This design was run with a modified .lib file in place of the original IHP SG13G2 PDK's. Gate delays, capacitances and power were changed (see the excerpt below), so these are not the results of the original IHP SG13G2. The PDK's .lef, .gds and wire RC files are unchanged.

File: src/rtl/pwm_pkg.sv
// pwm_pkg: shared constants and types for the PWM capture block and the
// matching PWM generator. The generator encodes a LVL_BITS-wide level as a
// high time of level*PWM_LVL_STEP + PWM_HALF_STEP inside a PWM_FRAME frame.
package pwm_pkg;

    // Default measurement counter width; nominal frame is 2**PWM_CBITS cycles.
    localparam int PWM_CBITS    = 15;
    // Default decoded level width.
    localparam int PWM_LVL_BITS = 4;
    // Default glitch-filter depth (cycles), used only when the filter is built.
    localparam int PWM_FILT_LEN = 4;

    // Generator frame length in clk cycles.
    localparam int PWM_FRAME     = 2 ** PWM_CBITS;
    // One level step of high time (2048 at the defaults).
    localparam int PWM_LVL_STEP  = PWM_FRAME >> PWM_LVL_BITS;
    // Half-step offset that centres each level inside its decode bin (1024).
    localparam int PWM_HALF_STEP = PWM_LVL_STEP / 2;

    // Capture FSM states.
    typedef enum logic [1:0] {
        IDLE = 2'd0,
        HIGH = 2'd1,
        LOW  = 2'd2
    } pwm_cap_state_e;

    // High time the generator produces for a given level.
    function automatic int pwm_high_time(input int lvl);
        return (lvl * PWM_LVL_STEP) + PWM_HALF_STEP;
    endfunction

endpackage

File: src/rtl/pwm_in_cond.sv
// pwm_in_cond: brings the asynchronous PWM input into the clk domain through a
// 2-flop synchronizer and, when PWM_CAP_GLITCH_FILTER_EN is defined, a glitch
// filter that only follows the synchronized input after it has held a new
// value for FILT_LEN consecutive cycles. Without the macro pwm_s is the
// synchronizer output.
module pwm_in_cond
    import pwm_pkg::*;
#(
    parameter int FILT_LEN = PWM_FILT_LEN
) (
    input  logic clk,
    input  logic rst_n,
    input  logic pwm_in,
    output logic pwm_s
);

`ifdef PWM_CAP_GLITCH_FILTER_EN
    localparam bit FILT_ON = 1'b1;
`else
    localparam bit FILT_ON = 1'b0;
`endif

    // Effective depth: zero means the filter is not elaborated at all.
    localparam int FILT_EFF = (FILT_ON && (FILT_LEN > 0)) ? FILT_LEN : 0;

    logic sync1_r;
    logic sync2_r;

    // Two-flop synchronizer for the asynchronous input.
    always_ff @(posedge clk) begin
        if (!rst_n) begin
            sync1_r <= 1'b0;
            sync2_r <= 1'b0;
        end else begin
            sync1_r <= pwm_in;
            sync2_r <= sync1_r;
        end
    end

    generate
        if (FILT_EFF > 0) begin : g_filt
            localparam int FW = (FILT_EFF > 1) ? $clog2(FILT_EFF) : 1;
            localparam logic [FW-1:0] CNT_LAST = FW'(FILT_EFF - 1);

            logic [FW-1:0] cnt_r;
            logic          filt_r;

            // Count cycles the synchronized input disagrees with the filtered
            // level; flip once the disagreement has lasted FILT_LEN cycles.
            always_ff @(posedge clk) begin
                if (!rst_n) begin
                    cnt_r  <= '0;
                    filt_r <= 1'b0;
                end else if (sync2_r == filt_r) begin
                    cnt_r  <= '0;
                end else if (cnt_r == CNT_LAST) begin
                    cnt_r  <= '0;
                    filt_r <= sync2_r;
                end else begin
                    cnt_r  <= cnt_r + FW'(1);
                end
            end

            assign pwm_s = filt_r;
        end else begin : g_pass
            assign pwm_s = sync2_r;
        end
    endgenerate

endmodule

File: src/rtl/pwm_capture.sv
// pwm_capture: measures high time and period (in clk cycles) of a PWM input and
// decodes the duty level from the top bits of the high time. A measurement is
// published as a one-cycle meas_valid pulse at each rising edge that closes a
// complete frame; the first frame after reset or after a stuck line only
// aligns. A line with no rising edge for a full frame raises stuck.
// Optional feature macro: PWM_CAP_GLITCH_FILTER_EN (input glitch filter).
module pwm_capture
    import pwm_pkg::*;
#(
    parameter int CBITS    = PWM_CBITS,
    parameter int LVL_BITS = PWM_LVL_BITS,
    parameter int FILT_LEN = PWM_FILT_LEN
) (
    input  logic                clk,
    input  logic                rst_n,
    input  logic                pwm_in,
    output logic                meas_valid,
    output logic [CBITS-1:0]    high_cnt,
    output logic [CBITS-1:0]    period_cnt,
    output logic [LVL_BITS-1:0] level,
    output logic                stuck,
    output logic                stuck_high
);

    localparam logic [CBITS-1:0] CNT_ONE = CBITS'(1);
    localparam logic [CBITS-1:0] CNT_MAX = {CBITS{1'b1}};

    logic pwm_s;
    logic pwm_q_r;
    logic rise_s;
    logic fall_s;

    pwm_cap_state_e state_r;
    pwm_cap_state_e state_nxt_s;

    logic [CBITS-1:0] hc_r;
    logic [CBITS-1:0] pc_r;
    logic [CBITS-1:0] hc_nxt_s;
    logic [CBITS-1:0] pc_nxt_s;
    logic [CBITS-1:0] hc_inc_s;
    logic [CBITS-1:0] pc_inc_s;
    // pc has already sat at all-ones for a whole cycle: a generator frame of
    // exactly 2**CBITS cycles still closes on the next edge, so the line is
    // only declared stuck one cycle later than the counter saturates.
    logic             pc_sat_r;
    logic             pc_sat_nxt_s;
    logic             publish_s;
    logic             stuck_set_s;

    logic                meas_valid_r;
    logic [CBITS-1:0]    high_cnt_r;
    logic [CBITS-1:0]    period_cnt_r;
    logic [LVL_BITS-1:0] level_r;
    logic                stuck_r;
    logic                stuck_high_r;

    pwm_in_cond #(
        .FILT_LEN (FILT_LEN)
    ) u_in_cond (
        .clk    (clk),
        .rst_n  (rst_n),
        .pwm_in (pwm_in),
        .pwm_s  (pwm_s)
    );

    // One-cycle delayed copy of the conditioned input for edge detection.
    always_ff @(posedge clk) begin
        if (!rst_n) begin
            pwm_q_r <= 1'b0;
        end else begin
            pwm_q_r <= pwm_s;
        end
    end

    assign rise_s = pwm_s & ~pwm_q_r;
    assign fall_s = ~pwm_s & pwm_q_r;

    // Saturating increments of both counters.
    always_comb begin
        hc_inc_s = (hc_r == CNT_MAX) ? hc_r : (hc_r + CNT_ONE);
        pc_inc_s = (pc_r == CNT_MAX) ? pc_r : (pc_r + CNT_ONE);
    end

    // Next-state, counter updates and publish/stuck decisions.
    always_comb begin
        state_nxt_s  = state_r;
        hc_nxt_s     = hc_r;
        pc_nxt_s     = pc_r;
        pc_sat_nxt_s = pc_sat_r;
        publish_s    = 1'b0;
        stuck_set_s  = 1'b0;
        case (state_r)
            IDLE: begin
                if (rise_s) begin
                    state_nxt_s  = HIGH;
                    hc_nxt_s     = CNT_ONE;
                    pc_nxt_s     = CNT_ONE;
                    pc_sat_nxt_s = 1'b0;
                end else begin
                    pc_sat_nxt_s = 1'b0;
                end
            end
            HIGH: begin
                if (fall_s) begin
                    state_nxt_s  = LOW;
                    pc_nxt_s     = pc_inc_s;
                    pc_sat_nxt_s = (pc_r == CNT_MAX);
                end else if (pc_sat_r) begin
                    state_nxt_s  = IDLE;
                    stuck_set_s  = 1'b1;
                    pc_sat_nxt_s = 1'b0;
                end else begin
                    hc_nxt_s     = hc_inc_s;
                    pc_nxt_s     = pc_inc_s;
                    pc_sat_nxt_s = (pc_r == CNT_MAX);
                end
            end
            LOW: begin
                if (rise_s) begin
                    state_nxt_s  = HIGH;
                    publish_s    = 1'b1;
                    hc_nxt_s     = CNT_ONE;
                    pc_nxt_s     = CNT_ONE;
                    pc_sat_nxt_s = 1'b0;
                end else if (pc_sat_r) begin
                    state_nxt_s  = IDLE;
                    stuck_set_s  = 1'b1;
                    pc_sat_nxt_s = 1'b0;
                end else begin
                    pc_nxt_s     = pc_inc_s;
                    pc_sat_nxt_s = (pc_r == CNT_MAX);
                end
            end
            default: begin
                state_nxt_s  = IDLE;
                hc_nxt_s     = '0;
                pc_nxt_s     = '0;
                pc_sat_nxt_s = 1'b0;
            end
        endcase
    end

    // FSM state and measurement counters.
    always_ff @(posedge clk) begin
        if (!rst_n) begin
            state_r  <= IDLE;
            hc_r     <= '0;
            pc_r     <= '0;
            pc_sat_r <= 1'b0;
        end else begin
            state_r  <= state_nxt_s;
            hc_r     <= hc_nxt_s;
            pc_r     <= pc_nxt_s;
            pc_sat_r <= pc_sat_nxt_s;
        end
    end

    // Registered measurement record and stuck flags; held between publishes.
    always_ff @(posedge clk) begin
        if (!rst_n) begin
            meas_valid_r <= 1'b0;
            high_cnt_r   <= '0;
            period_cnt_r <= '0;
            level_r      <= '0;
            stuck_r      <= 1'b0;
            stuck_high_r <= 1'b0;
        end else begin
            meas_valid_r <= publish_s;
            if (publish_s) begin
                high_cnt_r   <= hc_r;
                period_cnt_r <= pc_r;
                level_r      <= hc_r[CBITS-1 -: LVL_BITS];
                stuck_r      <= 1'b0;
                stuck_high_r <= 1'b0;
            end else if (stuck_set_s) begin
                stuck_r      <= 1'b1;
                stuck_high_r <= pwm_s;
            end else begin
                stuck_r      <= stuck_r;
                stuck_high_r <= stuck_high_r;
            end
        end
    end

    assign meas_valid = meas_valid_r;
    assign high_cnt   = high_cnt_r;
    assign period_cnt = period_cnt_r;
    assign level      = level_r;
    assign stuck      = stuck_r;
    assign stuck_high = stuck_high_r;

endmodule

File: config.mk
export PLATFORM = ihp-sg13g2
export DESIGN_NAME = pwm_capture
export DESIGN_NICKNAME = d
export VERILOG_FILES = /design/src/rtl/pwm_pkg.sv /design/src/rtl/pwm_in_cond.sv /design/src/rtl/pwm_capture.sv
export SDC_FILE = /design/constraint.sdc
export NUM_CORES = 1
export LEC_CHECK = 0
export ABC_AREA = 1
export BUFFER_PORTS_ARGS = -buffer_cell sg13g2_buf_2
export CORE_MARGIN = 20
export CORE_UTILIZATION = 59
export DETAILED_ROUTE_END_ITERATION = 10
export LIB_FILES = /design/modified/sg13g2_stdcell_typ_1p20V_25C.lib
export PLACE_DENSITY = 0.82
export SLEW_MARGIN = 20
export SYNTH_ARGS = -nofsm -noshare
export SYNTH_HDL_FRONTEND = slang
export SYNTH_SLANG_ARGS = --single-unit
File: constraint.sdc
create_clock -name clk -period 2.6 [get_ports clk]
set_input_delay 0.39 -clock clk [delete_from_list [all_inputs] [get_ports clk]]
set_output_delay 0.39 -clock clk [all_outputs]
set_load 0.05 [all_outputs]
File: ihp-sg13g2_excerpts/config.mk
# From ihp-sg13g2/config.mk (excerpt)
# A value set with ?= is a default, which the design's own settings replace.
export DONT_USE_CELLS += \
sg13g2_lgcp_1 \
sg13g2_sighold \
sg13g2_slgcp_1 \
sg13g2_dfrbp_2
export MIN_ROUTING_LAYER    ?= Metal2
export MAX_ROUTING_LAYER    ?= Metal5
File: ihp-sg13g2_excerpts/tech.lef
# From ihp-sg13g2/lef/sg13g2_tech.lef (excerpt)
LAYER Metal1
  TYPE ROUTING ;
  DIRECTION HORIZONTAL ;
  PITCH 0.42 ;
  WIDTH 0.16 ;
END Metal1
LAYER Metal2
  TYPE ROUTING ;
  DIRECTION VERTICAL ;
  PITCH 0.48 ;
  WIDTH 0.20 ;
END Metal2
LAYER Metal3
  TYPE ROUTING ;
  DIRECTION HORIZONTAL ;
  PITCH 0.42 ;
  WIDTH 0.20 ;
END Metal3
LAYER Metal4
  TYPE ROUTING ;
  DIRECTION VERTICAL ;
  PITCH 0.48 ;
  WIDTH 0.20 ;
END Metal4
LAYER Metal5
  TYPE ROUTING ;
  DIRECTION HORIZONTAL ;
  PITCH 0.42 ;
  WIDTH 0.20 ;
END Metal5
# From ihp-sg13g2/lef/sg13g2_stdcell.lef (excerpt)
SITE CoreSite
  CLASS CORE ;
  SIZE 0.48 BY 3.78 ;
END CoreSite
File: ihp-sg13g2_excerpts/setRC.tcl
# From ihp-sg13g2/setRC.tcl (excerpt)
# Resistance in kohm and capacitance in pF, per um of wire. Final timing uses extracted values instead.
set_layer_rc -layer Metal2 -resistance 2.53519E-03 -capacitance 1.69121E-04
set_layer_rc -layer Metal3 -resistance 1.54329E-03 -capacitance 1.82832E-04
set_layer_rc -layer Metal4 -resistance 6.31424E-04 -capacitance 1.66454E-04
set_layer_rc -layer Metal5 -resistance 6.84051E-04 -capacitance 8.57431E-05
set_wire_rc -signal -resistance 2.07259E-03 -capacitance 1.73072E-04
set_wire_rc -clock -resistance 2.48603E-03 -capacitance 1.44812E-04
File: ihp-sg13g2_excerpts/modified/cells.lib
/* modified .lib (not the original values) */
/* An excerpt, not the whole library; the values are the modified ones that the flow read. It holds,
   for a selection of cell families, the type with the most instances after synthesis. Some cells of
   the worst setup path after layout are included. Delay tables are given for some arcs of that
   path, cut to the rows and columns near its slews and loads. Further tables are examples, with
   their first few index points only. Everything else is left out. */
/* /design/modified/sg13g2_stdcell_typ_1p20V_25C.lib (modified) */
library (sg13g2_stdcell_typ_1p20V_25C) {
  delay_model : table_lookup;
  capacitive_load_unit (1,pf);
  leakage_power_unit : "1pW";
  time_unit : "1ns";
  voltage_unit : "1V";
  nom_voltage : 1.2;
  power_lut_template (POWER_7x7ds1) {
    variable_1 : input_transition_time;
    variable_2 : total_output_net_capacitance;
  }
  lu_table_template (TIMING_DELAY_7x7ds1) {
    variable_1 : input_net_transition;
    variable_2 : total_output_net_capacitance;
  }
  power_lut_template (passive_POWER_7x1ds1) {
    variable_1 : input_transition_time;
  }
  cell (sg13g2_a21oi_1) {
    area : 9.072;
    cell_leakage_power : 210.638;
    pin (Y) {
      direction : "output";
      function : "!((A1*A2)+B1)";
      timing () {
        related_pin : "A1";
        timing_sense : negative_unate;
        timing_type : combinational;
        cell_rise (TIMING_DELAY_7x7ds1) {
          index_1 ("0.0186, 0.0966");
          index_2 ("0.001, 0.0234");
          values ( \
            "0.0530085, 0.201934", \
            "0.082092, 0.238613" \
          );
        }
      }
    }
    pin (A1) {
      direction : "input";
      capacitance : 0.00355643;
    }
    pin (A2) {
      direction : "input";
      capacitance : 0.0035984;
    }
    pin (B1) {
      direction : "input";
      capacitance : 0.00339638;
    }
  }
  cell (sg13g2_buf_1) {
    area : 7.2576;
    cell_leakage_power : 162.166;
    pin (X) {
      direction : "output";
      function : "A";
      timing () {
        related_pin : "A";
        timing_sense : positive_unate;
        timing_type : combinational;
        cell_fall (TIMING_DELAY_7x7ds1) {
          index_1 ("0.0966, 0.174, 0.3294");
          index_2 ("0.001, 0.0234, 0.039, 0.0648");
          values ( \
            "0.110271, 0.183355, 0.22844, 0.302537", \
            "0.135993, 0.210869, 0.256093, 0.330388", \
            "0.171215, 0.25102, 0.296122, 0.3705" \
          );
        }
      }
    }
    pin (A) {
      direction : "input";
      capacitance : 0.00244446;
    }
  }
  cell (sg13g2_dfrbpq_1) {
    area : 48.9888;
    cell_leakage_power : 816.826;
    pin (Q) {
      direction : "output";
      function : "IQ";
      timing () {
        related_pin : "CLK";
        timing_sense : non_unate;
        timing_type : rising_edge;
        cell_rise (TIMING_DELAY_7x7ds1) {
          index_1 ("0.0186, 0.0966");
          index_2 ("0.0234, 0.039");
          values ( \
            "0.21934, 0.262223", \
            "0.257105, 0.300103" \
          );
        }
      }
    }
    pin (CLK) {
      direction : "input";
      capacitance : 0.00398834;
      internal_power () {
        rise_power (passive_POWER_7x1ds1) {
          index_1 ("0.0186, 0.0966, 0.174");
          values ( \
            "0.00839557, 0.00810198, 0.00812204" \
          );
        }
      }
    }
    pin (D) {
      direction : "input";
      capacitance : 0.00204425;
    }
    pin (RESET_B) {
      direction : "input";
      capacitance : 0.00732479;
    }
    ff (IQ,IQN) {
      clear : "RESET_B'";
      clocked_on : "CLK";
      next_state : "D";
    }
  }
  cell (sg13g2_inv_1) {
    area : 5.4432;
    cell_leakage_power : 131.677;
    pin (Y) {
      direction : "output";
      function : "!(A)";
      timing () {
        related_pin : "A";
        timing_sense : negative_unate;
        timing_type : combinational;
        cell_rise (TIMING_DELAY_7x7ds1) {
          index_1 ("0.0186, 0.0966");
          index_2 ("0.001, 0.0234");
          values ( \
            "0.0195365, 0.0806521", \
            "0.0378417, 0.12101" \
          );
        }
      }
    }
    pin (A) {
      direction : "input";
      capacitance : 0.00395708;
    }
  }
  cell (sg13g2_nand2_1) {
    area : 7.2576;
    cell_leakage_power : 133.243;
    pin (Y) {
      direction : "output";
      function : "!(A*B)";
      internal_power () {
        related_pin : "B";
        rise_power (POWER_7x7ds1) {
          index_1 ("0.0186, 0.0966, 0.174");
          index_2 ("0.001, 0.0234");
          values ( \
            "0.00241687, 0.00259967", \
            "0.00222786, 0.00243101", \
            "0.002372, 0.0023546" \
          );
        }
      }
    }
    pin (A) {
      direction : "input";
      capacitance : 0.00331882;
    }
    pin (B) {
      direction : "input";
      capacitance : 0.00342484;
    }
  }
  cell (sg13g2_nand2_2) {
    area : 10.8864;
    pin (Y) {
      direction : "output";
      function : "!(A*B)";
      timing () {
        related_pin : "A";
        timing_sense : negative_unate;
        timing_type : combinational;
        cell_fall (TIMING_DELAY_7x7ds1) {
          index_1 ("0.0966, 0.174");
          index_2 ("0.001, 0.0468");
          values ( \
            "0.0457443, 0.159692", \
            "0.0568318, 0.193492" \
          );
        }
      }
    }
    pin (A) {
      direction : "input";
      capacitance : 0.00643036;
    }
    pin (B) {
      direction : "input";
      capacitance : 0.0065701;
    }
  }
  cell (sg13g2_nor2_1) {
    area : 7.2576;
    cell_leakage_power : 226.381;
    pin (Y) {
      direction : "output";
      function : "!(A+B)";
    }
    pin (A) {
      direction : "input";
      capacitance : 0.00416573;
    }
    pin (B) {
      direction : "input";
      capacitance : 0.00399911;
    }
  }
  cell (sg13g2_nor2_2) {
    area : 10.8864;
    pin (Y) {
      direction : "output";
      function : "!(A+B)";
      timing () {
        related_pin : "B";
        timing_sense : negative_unate;
        timing_type : combinational;
        cell_rise (TIMING_DELAY_7x7ds1) {
          index_1 ("0.0186, 0.0966, 0.174, 0.3294");
          index_2 ("0.001, 0.0234");
          values ( \
            "0.0332352, 0.106269", \
            "0.0551958, 0.142569", \
            "0.0664962, 0.172926", \
            "0.0821679, 0.219347" \
          );
        }
      }
    }
    pin (A) {
      direction : "input";
      capacitance : 0.00795055;
    }
    pin (B) {
      direction : "input";
      capacitance : 0.00767792;
    }
  }
  cell (sg13g2_o21ai_1) {
    area : 9.072;
    cell_leakage_power : 208.956;
    pin (Y) {
      direction : "output";
      function : "!((A1+A2)*B1)";
      timing () {
        related_pin : "A1";
        timing_sense : negative_unate;
        timing_type : combinational;
        cell_rise (TIMING_DELAY_7x7ds1) {
          index_1 ("0.0186, 0.0966, 0.174");
          index_2 ("0.001, 0.0234");
          values ( \
            "0.0815466, 0.272825", \
            "0.116325, 0.312359", \
            "0.138938, 0.346193" \
          );
        }
      }
      internal_power () {
        related_pin : "B1";
        rise_power (POWER_7x7ds1) {
          index_1 ("0.0186, 0.0966");
          index_2 ("0.001, 0.0234, 0.039");
          values ( \
            "0.00131187, 0.00170969, 0.00170378", \
            "0.00119306, 0.00152686, 0.00155704" \
          );
        }
      }
    }
    pin (A1) {
      direction : "input";
      capacitance : 0.00380985;
    }
    pin (A2) {
      direction : "input";
      capacitance : 0.00377488;
    }
    pin (B1) {
      direction : "input";
      capacitance : 0.00362688;
    }
  }
  cell (sg13g2_tiehi) {
    area : 7.2576;
    cell_leakage_power : 101.035;
    pin (L_HI) {
      direction : "output";
      function : "1";
    }
  }
  cell (sg13g2_xnor2_1) {
    area : 14.5152;
    cell_leakage_power : 346.685;
    pin (Y) {
      direction : "output";
      function : "!(A^B)";
      timing () {
        related_pin : "A";
        timing_sense : non_unate;
        timing_type : combinational;
        cell_rise (TIMING_DELAY_7x7ds1) {
          index_1 ("0.0186, 0.0966");
          index_2 ("0.001, 0.0234");
          values ( \
            "0.070171, 0.240475", \
            "0.1057, 0.281972" \
          );
        }
      }
    }
    pin (A) {
      direction : "input";
      capacitance : 0.0062964;
    }
    pin (B) {
      direction : "input";
      capacitance : 0.00569891;
    }
  }
}
(results with the modified .lib)
### Word-level counts from Yosys, hierarchy flattened

Cells that the tools add are included.

| storage, ports and cells | value |
|---|---|
| register bits | 73 |
| input bits | 3 |
| output and inout port bits | 37 |
| word-level logic and storage cells | 58 |

| operators by class | value |
|---|---|
| $add $sub $neg | 2 |
| eq/ne operators | 9 |
| muxes and demuxes | 25 |
| bitwise operators | 5 |
| reductions and logical operators | 4 |

Operators with widths:

| cell | number |
|---|---|
| 15-bit two-way mux | 8 |
| 15-bit case mux with 3 select lines | 1 |
| 15-bit by 1-bit adder with 15-bit output (second input constant) | 2 |
| 15-bit equality test (second input constant) | 2 |
| 15-bit case mux with 2 select lines | 1 |
| 1-bit two-way mux | 8 |
| 2-bit two-way mux | 4 |
| 2-bit != test (second input constant) | 4 |
| 2-bit case mux with 3 select lines | 1 |
| 1-bit case mux with 2 select lines | 2 |
| 4-bit AND reduction | 1 |
| 2-bit OR reduction | 2 |
| 1-bit inverter | 3 |
| 1-bit bitwise AND | 2 |
| 2-bit by 1-bit equality test with 1-bit output (second input constant) | 1 |
| 2-bit equality test (second input constant) | 1 |
| 2-bit logical NOT | 1 |
| 2-bit by 1-bit != test with 1-bit output (second input constant) | 1 |

### Longest topological paths before layout

| depth | value |
|---|---|
| depth in word-level cells | 5 |
| depth in mapped cells | 15 |
| depth with buffers taken out | 15 |

### Hierarchy

From an unflattened synthesis, not the netlist that was laid out.

| unflattened totals | value |
|---|---|
| cell total of the unflattened synthesis | 489 |
| area, all modules | 6,693.3 µm² |

By module, submodules not included:

| module | times used | cells an instance | area an instance (µm²) | sequential area each (µm²) |
|---|---|---|---|---|
| pwm_capture | 1 | 482 | 6,553.6 | 3,282.2 |
| pwm_in_cond | 1 | 7 | 139.7 | 98.0 |

### Worst setup path after synthesis

OpenSTA, ideal clock, no wires.

| path | value |
|---|---|
| path kind | flip-flop to flip-flop |
| from | register pc_r[0] |
| to | register pc_r[4] |
| setup time | 114 ps |
| arrival | 1,728 ps |
| data required time | 2,486 ps |
| path slack | 758 ps |
| stages on the path, launching flop included | 16 |
| path buffers | 1 |
| cells stage by stage | dfrbpq_1 -> nand3_1 -> nor2_2 -> nand3_1 -> nor2_2 -> nand2_2 -> nor2_2 -> nand3_1 -> nor2_2 -> nand4_1 -> buf_4 -> nand2_1 -> nand2b_2 -> nand2_1 -> nand2_1 -> inv_1 |

| between the ends | value |
|---|---|
| word-level cells in the longest chain between the ends | 5 |
| elaborated cells on any way between the ends | 7 |

RTL lines:

| element | RTL line | RTL |
|---|---|---|
| from (decl) | pwm_capture.sv:37 | `logic [CBITS-1:0] pc_r;` |
| from (signal assigned) | pwm_capture.sv:153 | `pc_r <= pc_nxt_s;` |
| 15-bit by 1-bit adder with 15-bit output / 15-bit equality test (equally long branches) | pwm_capture.sv:81 | `pc_inc_s = (pc_r == CNT_MAX) ? pc_r : (pc_r + CNT_ONE);` |
| 15-bit two-way mux (*) | pwm_capture.sv:81 |  |
| 15-bit two-way mux | pwm_capture.sv:108, pwm_capture.sv:125 |  |
| 15-bit two-way mux (on tied branches) | pwm_capture.sv:119, pwm_capture.sv:104 |  |
| 15-bit case mux with 3 select lines (*) | pwm_capture.sv:92 | `case (state_r)` |

Every way passes the cells marked *; elsewhere a longest branch is shown, timed or not.
A chain may end at the register's enable or synchronous reset.

### Worst setup path in the final report

| path | value |
|---|---|
| from | register pc_r[0] |
| to | register pc_r[8] |

Same word-level chain as after synthesis.

### Cells and area after synthesis, for the excerpt's cell types

Cells by type:

| cell | number | area (µm²) |
|---|---|---|
| nand2_1 | 163 | 1,183.0 |
| inv_1 | 78 | 424.6 |
| dfrbpq_1 | 69 | 3,380.2 |
| o21ai_1 | 51 | 462.7 |
| buf_1 | 13 | 94.3 |
| nor2_1 | 12 | 87.1 |
| xnor2_1 | 5 | 72.6 |
| nand2_2 | 4 | 43.5 |
| nor2_2 | 4 | 43.5 |
| a21oi_1 | 2 | 18.1 |
| tiehi | 1 | 7.3 |
| types not in the excerpt (11) | 83 | 903.6 |
| all cells | 485 | 6,720.5 |

### Cell delays on the worst setup path of the routed design

With extracted wires. A load is pins plus wire; the timer also models wire resistance, so a delay can differ from the table's value at that load.

| launch | value |
|---|---|
| path kind | flip-flop to flip-flop |
| launch clock arrival | 0.4558 ns |

Arcs:

| cell | timing arc | edge in and out | input wire delay (ns) | input transition (ns) | fanout | output load (pF) | arc delay (ns) |
|---|---|---|---|---|---|---|---|
| dfrbpq_1 | CLK to Q | rise to rise | 0.0000 | 0.0499 | 6 | 0.0306 | 0.2540 |
| nand3_1 | A to Y | rise to fall | 0.0004 | 0.1281 | 3 | 0.0189 | 0.1882 |
| nor2_2 | B to Y | fall to rise | 0.0001 | 0.1743 | 3 | 0.0165 | 0.1401 |
| nand3_1 | A to Y | rise to fall | 0.0001 | 0.1162 | 3 | 0.0204 | 0.1932 |
| nor2_2 | B to Y | fall to rise | 0.0003 | 0.1835 | 2 | 0.0134 | 0.1275 |
| nand2_2 | A to Y | rise to fall | 0.0001 | 0.1039 | 2 | 0.0144 | 0.0807 |
| nor2_2 | B to Y | fall to rise | 0.0001 | 0.0618 | 3 | 0.0154 | 0.0973 |
| nand3_1 | A to Y | rise to fall | 0.0001 | 0.0899 | 3 | 0.0184 | 0.1702 |
| nor2_2 | B to Y | fall to rise | 0.0002 | 0.1659 | 4 | 0.0155 | 0.1330 |
| nand4_1 | A to Y | rise to fall | 0.0001 | 0.1101 | 6 | 0.0238 | 0.2618 |
| buf_1 | A to X | fall to fall | 0.0002 | 0.2691 | 6 | 0.0331 | 0.2630 |
| nand2_1 | A to Y | fall to rise | 0.0005 | 0.1419 | 1 | 0.0071 | 0.0723 |
| nand2b_2 | B to Y | rise to fall | 0.0000 | 0.0559 | 1 | 0.0045 | 0.0432 |
| nand2_1 | A to Y | fall to rise | 0.0000 | 0.0309 | 1 | 0.0038 | 0.0325 |
| nand2_1 | A to Y | rise to fall | 0.0000 | 0.0352 | 1 | 0.0056 | 0.0519 |
| inv_1 | A to Y | fall to rise | 0.0001 | 0.0648 | 1 | 0.0060 | 0.0468 |

| end of the path | value |
|---|---|
| arrival | 2.6140 ns |
| data required time | 2.9452 ns |
| path slack | 0.3312 ns |

(results with the modified .lib)
==> results.sh <==
export IMPL_seqPwrFrac=0.493
export IMPL_die_height_microns=147
export IMPL_final_cells=624
export IMPL_hold_violations=0
export IMPL_final_common_cell="nand2_1"
export IMPL_drive_gt1_frac=0.141
export IMPL_final_cell_mix="nand2_1 (163), inv_1 (78), dfrbpq_1 (69), tiehi (69), o21ai_1 (51)"
export IMPL_wl_mm=11.5
export IMPL_p_total_mw=2.27
export IMPL_combPwrFrac=0.061
export IMPL_ctsLongestPathBuffers=2
export IMPL_first_pass_iters=4
export IMPL_grt_setup_unrepaired="no"
export IMPL_root_buffer="buf_4"
export IMPL_clk_pin_slew_worst_paths_ns=0.05
export IMPL_clock_latency_ns=0.46
export IMPL_post_cts_setup_buffer_count=0
export IMPL_reg2reg_depth=15
export IMPL_drt_iter0_markers=191
export IMPL_numCtsBuffers=17
export IMPL_io_buffers=39
export IMPL_worst_pin_slew_ns=0.398
export IMPL_post_drt_wl_per_cell_microns=18.5
export IMPL_fp_row_count=27
export IMPL_ys_seq_area_frac=0.503
export IMPL_critPathMaxFanout=6
export IMPL_dieArea_sq_mm=0.0215
export IMPL_n_antenna_cell=0
export IMPL_tns_ns=0
export IMPL_place_inst=596
export IMPL_cts_repair_resized=0
export IMPL_antenna_left=0
export IMPL_setup_viol=0
export IMPL_synthCells=485
export IMPL_power_density_mw_per_mm2=281
export IMPL_worst_clock_skew_ns=0.00445
export IMPL_max_clock_freq_mhz=441
export IMPL_gp_congestion=0.501
export IMPL_synthDistinctLibCells=22
export IMPL_vias=3248
export IMPL_endpoint_kind="register"
export IMPL_vdd_drop_max_mv=4.60
export IMPL_ys_flop_type="dfrbpq_1"
export IMPL_utilization=0.741
export IMPL_grt_pass1_vias=3130
export IMPL_syn_area_sq_mm=0.00672
export IMPL_grt_use_total=0.0756
export IMPL_hold_path_class="in -> reg"
export IMPL_ys_warn_count=1
export IMPL_n_tap_cell=0
export IMPL_antenna_found_initial=0
export IMPL_start_util=0.618
export IMPL_netSwitchingFraction=0.205
export IMPL_viasPerCell=5.21
export IMPL_synth_seq_cells=69
export IMPL_drcViolationCount=0
export IMPL_maxSlewHeadroom=0.841
export IMPL_drv_fanout=1
export IMPL_critPathKind="reg -> reg"
export IMPL_cts_hold_buf=0
export IMPL_drv_cap=0
export IMPL_power_leakage_nw=379
export IMPL_post_route_min_period_ns=2.27
export IMPL_p_int_mw=1.80
export IMPL_slew_violations=0
export IMPL_cts_tree="built"
export IMPL_coreArea_sq_mm=0.0109
export IMPL_die_x_microns=147
export IMPL_p_switching_mw=0.465
export IMPL_htreeDepth=4
export IMPL_ios=40
export IMPL_area_growth_pct=19.8
export IMPL_clockPowerShare=0.446
export IMPL_crit_arrival_ns=2.61
export IMPL_overflow=0
export IMPL_period_share=0.873
export IMPL_failed_checks="max-fanout violations"
export IMPL_cp_required_ns=2.95
export IMPL_hold_depth=3
export IMPL_avgSynthCellArea_sq_um=13.9
export IMPL_dp_hpwl_mm=8.77
export IMPL_num_nets_final=618
export IMPL_cts_sinks=69
export IMPL_cp_start_kind="register"
export IMPL_run_status="complete, but fails checks"
export IMPL_grt_max_degree=17
export IMPL_grt_pass1_wl_mm=18.8
[Yosys cell counts, drive strengths merged (2+ instances only)]
cell type	instances	area, sq um
inv	78	425
nand2b	16	194
nand3	41	372
nor2	16	131
nand4	4	43.5
a21oi	2	18.1
nor2b	11	111
dfrbpq	69	3380
buf	22	256
o21ai	51	463
xnor2	5	72.6
nand2	167	1230
[worst paths after layout]
kind / from / endpoint / slack (ns)
worst min register to register: u_in_cond.sync1_r / u_in_cond.pwm_s / 0.26
worst min-delay path: pwm_in / u_in_cond.sync1_r / 0.1
worst max register to register: pc_r[0] / pc_r[8] / 0.33
worst max-delay path: pc_r[0] / pc_r[8] / 0.33
[metrics by stage]
step / cell area, sq um / setup WS [ns] / hold WS, ns
floorplan: 7210 / 0.758 / 0.243
global placement: 7500 / 0.493 / 0.248
detailed placement: 7500 / 0.366 / 0.252
CTS: 8050 / 0.343 / 0.0816
global route: 8050 / 0.151 / 0.0758
finish: 8050 / 0.331 / 0.0984
[sequential cells by signal, summed over array words and instances (netlist names)]
name               cells
high_cnt              15
stuck_high             1
period_cnt            15
pc_sat_r               1
meas_valid             1
u_in_cond.sync1_r      1
stuck                  1
pwm_q_r                1
state_r                2
pc_r                  15
hc_r                  15
u_in_cond.pwm_s        1
[metal layers]
| metal | global-route usage | wire [microns] | share of wire |
|---|---|---|---|
| Metal4 | 0 | 380 | 0.033 |
| Metal5 | 0 | 0 | 0 |
| Metal3 | 0.120 | 5140 | 0.45 |
| Metal2 | 0.191 | 6020 | 0.52 |
[power groups by stage]
stage	logic [mW]	clock network (mW)	registers, mW
3_5_place_dp	0.134	0	1.13
3_3_place_gp	0.131	0	1.13
4_1_cts	0.136	1.03	1.12
2_1_floorplan	0.117	0	1.13
5_1_grt	0.155	1.06	1.12
6_report	0.139	1.01	1.12
[kinds of logic after synthesis]
logic type,after synthesis,synth area share
AND/OR/NAND/NOR,256,0.310
buffers and inverters,100,0.101
flip-flops,69,0.503
AO/OA/AOI/OAI,54,0.0734
XOR/XNOR,5,0.0108
other,1,0.00108
[final cells by class]
| class | instances | area [sq um] |
|---|---|---|
| clock buffers | 28 | 552 |
| tie cells | 69 | 501 |
| inverters | 78 | 425 |
| repair buffers | 65 | 544 |
| multi-input cells | 315 | 2650 |
| flip-flops and latches | 69 | 3380 |
| fillers | 493 | 2820 |
[worst max-delay path, cell delays in order (launching register included)]
cell and delay [ns]:
dfrbpq_1 0.25, nand3_1 0.19, nor2_2 0.14, nand3_1 0.19, nor2_2 0.13, nand2_2 0.08, nor2_2 0.10, nand3_1 0.17
nor2_2 0.13, nand4_1 0.26, buf_1 0.26, nand2_1 0.07, nand2b_2 0.04, nand2_1 0.03, nand2_1 0.05, inv_1 0.05
(Power assumes the default switching activity.)
